File: src/rtl/mips_mem_pkg.sv
// mips_mem_pkg: shared data-cache constants and FSM state type
//   WORDS_PER_LINE - 32-bit words per cache line
//   BYTE_W/OFFSET_W/LINE_LSB - byte, word-offset and line-offset address widths
//   state_t        - controller states IDLE, REFILL, WRITE
package mips_mem_pkg;
    localparam int WORDS_PER_LINE = 4;
    localparam int BYTE_W         = 2;
    localparam int OFFSET_W       = 2;
    localparam int LINE_LSB       = BYTE_W + OFFSET_W;

    typedef enum logic [1:0] {
        S_IDLE   = 2'd0,
        S_REFILL = 2'd1,
        S_WRITE  = 2'd2
    } state_t;
endpackage

File: src/rtl/dcache_array.sv
// dcache_array: valid/tag/data storage for the direct-mapped data cache
//   clk, rst_n          - clock, async active-low reset (clears valid bits only)
//   i_idx, i_off        - combinational read port: line index and word offset
//   o_valid/o_tag/o_word - selected line state and word
//   i_we, i_wr_off, i_wdata - word write into line i_idx
//   i_fill, i_wtag      - line fill completion: store tag, set valid
module dcache_array
    import mips_mem_pkg::*;
#(
    parameter int LINES = 16,
    parameter int WPL   = 4,
    parameter int IW    = 4,
    parameter int TW    = 24
) (
    input  logic                clk,
    input  logic                rst_n,
    input  logic [IW-1:0]       i_idx,
    input  logic [OFFSET_W-1:0] i_off,
    output logic                o_valid,
    output logic [TW-1:0]       o_tag,
    output logic [31:0]         o_word,
    input  logic                i_we,
    input  logic [OFFSET_W-1:0] i_wr_off,
    input  logic [31:0]         i_wdata,
    input  logic                i_fill,
    input  logic [TW-1:0]       i_wtag
);
    logic [LINES-1:0] r_valid;
    logic [TW-1:0]    r_tag  [LINES];
    logic [31:0]      r_data [LINES][WPL];

    assign o_valid = r_valid[i_idx];
    assign o_tag   = r_tag[i_idx];
    assign o_word  = r_data[i_idx][i_off];

    always_ff @(posedge clk or negedge rst_n) begin
        if (!rst_n)
            r_valid <= '0;
        else if (i_fill)
            r_valid[i_idx] <= 1'b1;
    end

    // Tag and data arrays carry no reset; the valid bits alone gate their use.
    always_ff @(posedge clk) begin
        if (i_we)
            r_data[i_idx][i_wr_off] <= i_wdata;
        if (i_fill)
            r_tag[i_idx] <= i_wtag;
    end
endmodule

File: src/rtl/dcache_ctrl.sv
// dcache_ctrl: direct-mapped, write-through, no-write-allocate data cache controller
//   clk, rst_n                 - clock, async active-low reset
//   mem_read, mem_write, addr, write_data - pipeline request (held while hit=0)
//   hit, read_data             - completion/stall and load data to the pipeline
//   mem_req, mem_we, mem_addr, mem_wdata  - word transaction to main memory
//   mem_ready, mem_rdata       - memory word handshake and read data
module dcache_ctrl #(
    parameter int LINES          = 16,
    parameter int WORDS_PER_LINE = 4
) (
    input  logic        clk,
    input  logic        rst_n,
    input  logic        mem_read,
    input  logic        mem_write,
    input  logic [31:0] addr,
    input  logic [31:0] write_data,
    output logic        hit,
    output logic [31:0] read_data,
    output logic        mem_req,
    output logic        mem_we,
    output logic [31:0] mem_addr,
    output logic [31:0] mem_wdata,
    input  logic        mem_ready,
    input  logic [31:0] mem_rdata
);
    import mips_mem_pkg::*;

    localparam int IW = $clog2(LINES);
    localparam int TW = 32 - LINE_LSB - IW;
    localparam logic [OFFSET_W-1:0] LAST = OFFSET_W'(WORDS_PER_LINE - 1);

    state_t              r_state;
    state_t              w_next;
    logic [OFFSET_W-1:0] r_cnt;

    logic [TW-1:0]       w_tag;
    logic [IW-1:0]       w_idx;
    logic [OFFSET_W-1:0] w_off;
    logic                w_valid;
    logic [TW-1:0]       w_rtag;
    logic [31:0]         w_word;
    logic                w_line_hit;
    logic                w_is_rd;
    logic                w_refill;
    logic                w_arr_we;
    logic                w_fill;
    logic                w_unused;

    assign w_tag    = addr[31:LINE_LSB+IW];
    assign w_idx    = addr[LINE_LSB+IW-1:LINE_LSB];
    assign w_off    = addr[LINE_LSB-1:BYTE_W];
    assign w_unused = &{1'b0, addr[BYTE_W-1:0]};

    assign w_line_hit = w_valid && (w_rtag == w_tag);
    // A simultaneous read and write is handled as a write.
    assign w_is_rd    = mem_read && !mem_write;
    assign w_refill   = (r_state == S_REFILL);

    // Refill words always land; a store updates the line only if it is resident.
    assign w_arr_we = mem_ready && (w_refill || (r_state == S_WRITE && w_line_hit));
    assign w_fill   = w_refill && mem_ready && (r_cnt == LAST);

    dcache_array #(
        .LINES (LINES),
        .WPL   (WORDS_PER_LINE),
        .IW    (IW),
        .TW    (TW)
    ) u_array (
        .clk      (clk),
        .rst_n    (rst_n),
        .i_idx    (w_idx),
        .i_off    (w_off),
        .o_valid  (w_valid),
        .o_tag    (w_rtag),
        .o_word   (w_word),
        .i_we     (w_arr_we),
        .i_wr_off (w_refill ? r_cnt : w_off),
        .i_wdata  (w_refill ? mem_rdata : write_data),
        .i_fill   (w_fill),
        .i_wtag   (w_tag)
    );

    always_comb begin
        hit       = 1'b1;
        read_data = '0;
        mem_req   = 1'b0;
        mem_we    = 1'b0;
        mem_addr  = '0;
        mem_wdata = '0;
        w_next    = r_state;
        case (r_state)
            S_IDLE: begin
                if (mem_write) begin
                    hit    = 1'b0;
                    w_next = S_WRITE;
                end else if (w_is_rd) begin
                    hit       = w_line_hit;
                    read_data = w_line_hit ? w_word : '0;
                    w_next    = w_line_hit ? S_IDLE : S_REFILL;
                end
            end
            S_REFILL: begin
                hit      = 1'b0;
                mem_req  = 1'b1;
                mem_addr = {w_tag, w_idx, r_cnt, 2'b00};
                w_next   = (mem_ready && r_cnt == LAST) ? S_IDLE : S_REFILL;
            end
            S_WRITE: begin
                hit       = mem_ready;
                mem_req   = 1'b1;
                mem_we    = 1'b1;
                mem_addr  = {addr[31:2], 2'b00};
                mem_wdata = write_data;
                w_next    = mem_ready ? S_IDLE : S_WRITE;
            end
            default: w_next = S_IDLE;
        endcase
    end

    always_ff @(posedge clk or negedge rst_n) begin
        if (!rst_n) begin
            r_state <= S_IDLE;
            r_cnt   <= '0;
        end else begin
            r_state <= w_next;
            // Counter is held at zero in IDLE so every refill starts at word 0.
            r_cnt   <= (r_state == S_IDLE) ? '0 : (w_refill && mem_ready) ? r_cnt + 1'b1 : r_cnt;
        end
    end
endmodule

File: config.mk
export PLATFORM = asap7
export DESIGN_NAME = dcache_ctrl
export DESIGN_NICKNAME = d
export VERILOG_FILES = /design/src/rtl/mips_mem_pkg.sv /design/src/rtl/dcache_array.sv /design/src/rtl/dcache_ctrl.sv
export SDC_FILE = /design/constraint.sdc
export NUM_CORES = 2
export LEC_CHECK = 0
export ABC_AREA = 1
export BUFFER_PORTS_ARGS = -buffer_cell BUFx2_ASAP7_75t_R
export CORE_UTILIZATION = 35
export CORNER = BC
export CTS_CLUSTER_DIAMETER = 40
export DETAILED_ROUTE_END_ITERATION = 6
export MAX_ROUTING_LAYER = M5
export PLACE_DENSITY = 0.53
export SLEW_MARGIN = 0
export SYNTH_ARGS = -nofsm -noshare
export SYNTH_HDL_FRONTEND = slang
export SYNTH_SLANG_ARGS = --single-unit
File: constraint.sdc
# times in ps, capacitances in fF
create_clock -name clk -period 375 [get_ports clk]
set_input_delay 37.5 -clock clk [delete_from_list [all_inputs] [get_ports clk]]
set_output_delay 37.5 -clock clk [all_outputs]
set_load 1 [all_outputs]
==> results.md <==
- Violated checks: slew limit, setup timing
- Status: finished, violations left
- DR DRC count: 0
- Wire per inst: 3.722 um
- Synth Cell Area: ~2200 um2
- WL M4: between 6000 and 7000 um
- Avg Cell Area, Syn: about 0.14 um2
- Power Density: approximately 16,000 nW/um2
- Slowest cell on the critical path: DFFHQNx1
- Minimum clock period: 443.2 ps
- # setup viols final: 525
- CP top delay family: simple AND/OR/NAND/NOR gates
- Leakage power: 1.683 uW
- CTS tree: done
- Input/output buffers: 195
- Vias: around 150k
- Reg clk slew, reported paths: 16 ps
- Critical setup path kind: register to output port
- Post-DR vias/cell: 8.395
- Tcrit/Tclk final: 118.2%
- M3 wire length: ~32,000 um
- Pre-CTS WS: -65.50 ps
- Nets: roughly 17,000
- First-pass GRT wire length: 92,060 um
- Final hold slack: 19.69 ps
- Worst-path cell chain: NOR2x1, OAI21x1, INVx1, OAI21x1, NAND2x1, OAI21x1, OAI21x1, NOR2x1, NAND2x1, NOR2x1, NAND2x2, OR4x1, BUFx6f, BUFx6f, BUFx12f, AOI211x1, BUFx3
- Post-Synthesis Cells: 16,140
- Slew margin rel.: -5.126%
- DRC marker count from the first detailed-route iteration: 2,275
- Primary FF master, synth: DFFHQNx1
- Worst skew pair latency: 110 ps
- CTS max path bufs: 4
- Synth warn: 1
- Critical Path AT: between 400 and 500 ps
- Peak Freq: 2.256 GHz
- Htree depth: 4
- Share of post-route cells with drive strength above 1: 24.46%
- R2r setup slk: -23 ps
- Routability cong.: 0.6316
- Core Area: 6392 um2
- Rows: 296
- Post-route ant nets: 0
- Total grt overflow: 0
- Die area: between 6000 and 7000 um2
- Sink Count: ~2,500
- Unrepaired setup endpoints after global routing: true
- Netlist cell types: 41
- Crit. End Element: output port
- Final setup skew: about 14 ps
- Number of global-route vias before repair: 127,800
- Largest net degree at the start of global routing: 53
- Die W: roughly 80 um
- Most used cell, CP: OAI21x1
- Required time worst endpoint: between 300 and 400 ps
- Wire length on M2: 28,320 um
- Placed cell count: approximately 17,000
- #FFs+latches synth: ~2,500
- Detailed Place HPWL: between 40,000 and 50,000 um
- Ant. Diodes: 0
- CTS Buf Count: 146
- Slew Limit Fails: 7
- CP Max Fanout: 5
- Hold Path Class: input port to register
- Total track usage: 15.00%
- IO Count: 200
- Initial core utilization: 35.08%
- Cell Count, Final, Fillers Out: about 18,000
- DR pass1 iterations: 5
- Least-Margin Pin Slew: 336.4 ps
- Final hold vios: 0
- CP startpoint kind: register
- Die height: 82.04 um
- Post-Route WL: between 60,000 and 70,000 um
- Worst VDD drop: 6.582 mV
- Synth async-reset ratio: 0.8157%
- Layout area overhead: 8.391%
- Buf+Inv Stages, Crit Path: 5
- Root buf cell: BUFx16f
- Max_cap viols: 0
- Worst path max stage delay: approximately 44 ps
- Sequential-to-total area share from yosys stat: 31.97%
- Final Power: 39,310 uW
- Fin worst setup slack: -68.22 ps
-- registers in the layout (all words and copies together) (netlist names) --
register	flops
u_array.r_data	2048
u_array.r_tag	384
u_array.r_valid	16
r_cnt	2
r_state	2
-- synthesized netlist by cell type (3+ instances only) --
library cell,count,share of area (%)
AND2x2,36,0.14
AND3x1,84,0.33
AND4x1,15,0.068
AND5x1,17,0.088
AO21x1,165,0.64
AO221x1,211,1.4
AO22x1,870,5.1
AOI211x1,20,0.16
AOI21x1,140,0.73
AOI221x1,7,0.064
AOI22x1,28,0.18
BUFx12f,415,4.9
BUFx2,1036,3.4
BUFx3,106,0.41
BUFx4,34,0.15
BUFx4f,12,0.062
BUFx5,19,0.099
BUFx6f,37,0.24
DFFASRHQNx1,20,0.34
DFFHQNx1,2432,32
INVx1,2253,4.4
INVx2,4,0.010
NAND2x1,2132,8.3
NAND2x2,429,2.8
NAND3x1,1690,12
NAND3x2,380,4.9
NOR2x1,527,2.1
NOR2x2,4,0.026
NOR3x1,8,0.057
OA21x2,533,2.4
OAI21x1,2387,12
OAI22x1,3,0.020
OR2x2,15,0.059
OR3x1,3,0.012
OR4x1,10,0.046
OR5x1,37,0.19
XOR2x2,14,0.10
-- layout by cell type (no fill, tap or decap), types with 32 or more instances in the layout --
| master | Yosys | layout |
|---|---|---|
| OR5x1 | 37 | 37 |
| INVx1 | 2253 | 2234 |
| BUFx6f | 37 | 767 |
| DFFHQNx1 | 2432 | 2432 |
| AO22x1 | 870 | 870 |
| BUFx3 | 106 | 988 |
| AO21x1 | 165 | 133 |
| BUFx4f | 12 | 46 |
| OAI21x1 | 2387 | 2387 |
| NAND2x2 | 429 | 446 |
| AND3x1 | 84 | 84 |
| AO21x2 | 0 | 32 |
| NAND3x2 | 380 | 425 |
| OA21x2 | 533 | 533 |
| BUFx24 | 0 | 149 |
| NAND3x1 | 1690 | 1645 |
| NOR2x1 | 527 | 510 |
| AO221x1 | 211 | 211 |
| NAND2x1 | 2132 | 2115 |
| BUFx2 | 1036 | 482 |
| BUFx12f | 415 | 114 |
| AOI21x1 | 140 | 140 |
-- power breakdown --
group          internal [uW]  total [uW]  switching (uW)  leakage [uW]
sequential             14000       14600             622         0.390
combinational           4950       14700            9760          1.21
clock                   6000        9970            3960        0.0791
-- metrics by stage --
step	TNS (ps)	utilization [%]	instance area, um2
6_report	-4784	38.03	2430
3_5_place_dp	-85701	35.77	2286
3_3_place_gp	-86913	35.77	2286
2_1_floorplan	0	-	2243
4_1_cts	-3337	37.41	2391
5_1_grt	-21427	38.03	2430
-- routing by layer --
metal / track usage (%) / up-vias / share of wire (%)
M1: - / 54080 / -
M2: 29.25 / 89930 / 42
M3: 22.96 / 8103 / 47
M4: 2.776 / 523 / 9.4
M5: 1.036 / 0 / 1.3
M6: - / 0 / 0
M7: - / - / 0
-- timing repair --
action                     in CTS  in global routing
hold endpoints to repair     1034                  0
resized for setup              57                355
setup endpoints to repair      71               1023
setup buffers                  23                109
cloned                          1                 49
hold buffers                  290                  0
pin swaps                      24                 35
-- path summary, 6_finish.rpt --
check / startpoint / end / cells past startpoint
worst max-delay path: u_array.r_tag[13][2] / read_data[19] / 17
worst min-delay path: write_data[16] / u_array.r_data[10][80] / 5
worst max register to register: u_array.r_tag[9][5] / u_array.r_data[5][89] / 20
worst min register to register: u_array.r_valid[4] / u_array.r_valid[4] / 1
max in group asynchronous: rst_n / r_cnt[1] / 10
min in group asynchronous: rst_n / u_array.r_valid[6] / 10
-- cell families after synthesis --
logic type | share of synthesized area [%]
AO/OA/AOI/OAI | 23.10
buffers and inverters | 13.61
XOR/XNOR | 0.1001
AND/OR/NAND/NOR | 31.22
other | 0.003901
flip-flops | 31.97
-- worst min-delay path, delay by kind of cell --
family | cells | cell delay (ps)
buf+inv | 2 | 41
compound gates | 1 | 28
simple gates | 2 | 19
-- layout make-up --
type,count,area (um2)
inverters,2259,99.58
fillers,29680,3961
tie cells,22,0.9623
repair buffers,2390,273.9
well taps,1039,30.30
clock buffers,227,75.67
flip-flops and latches,2452,716.8
multi-input cells,9766,1230
clock inverters,27,3.601
No activity file was read; power rests on OpenSTA's default activity.
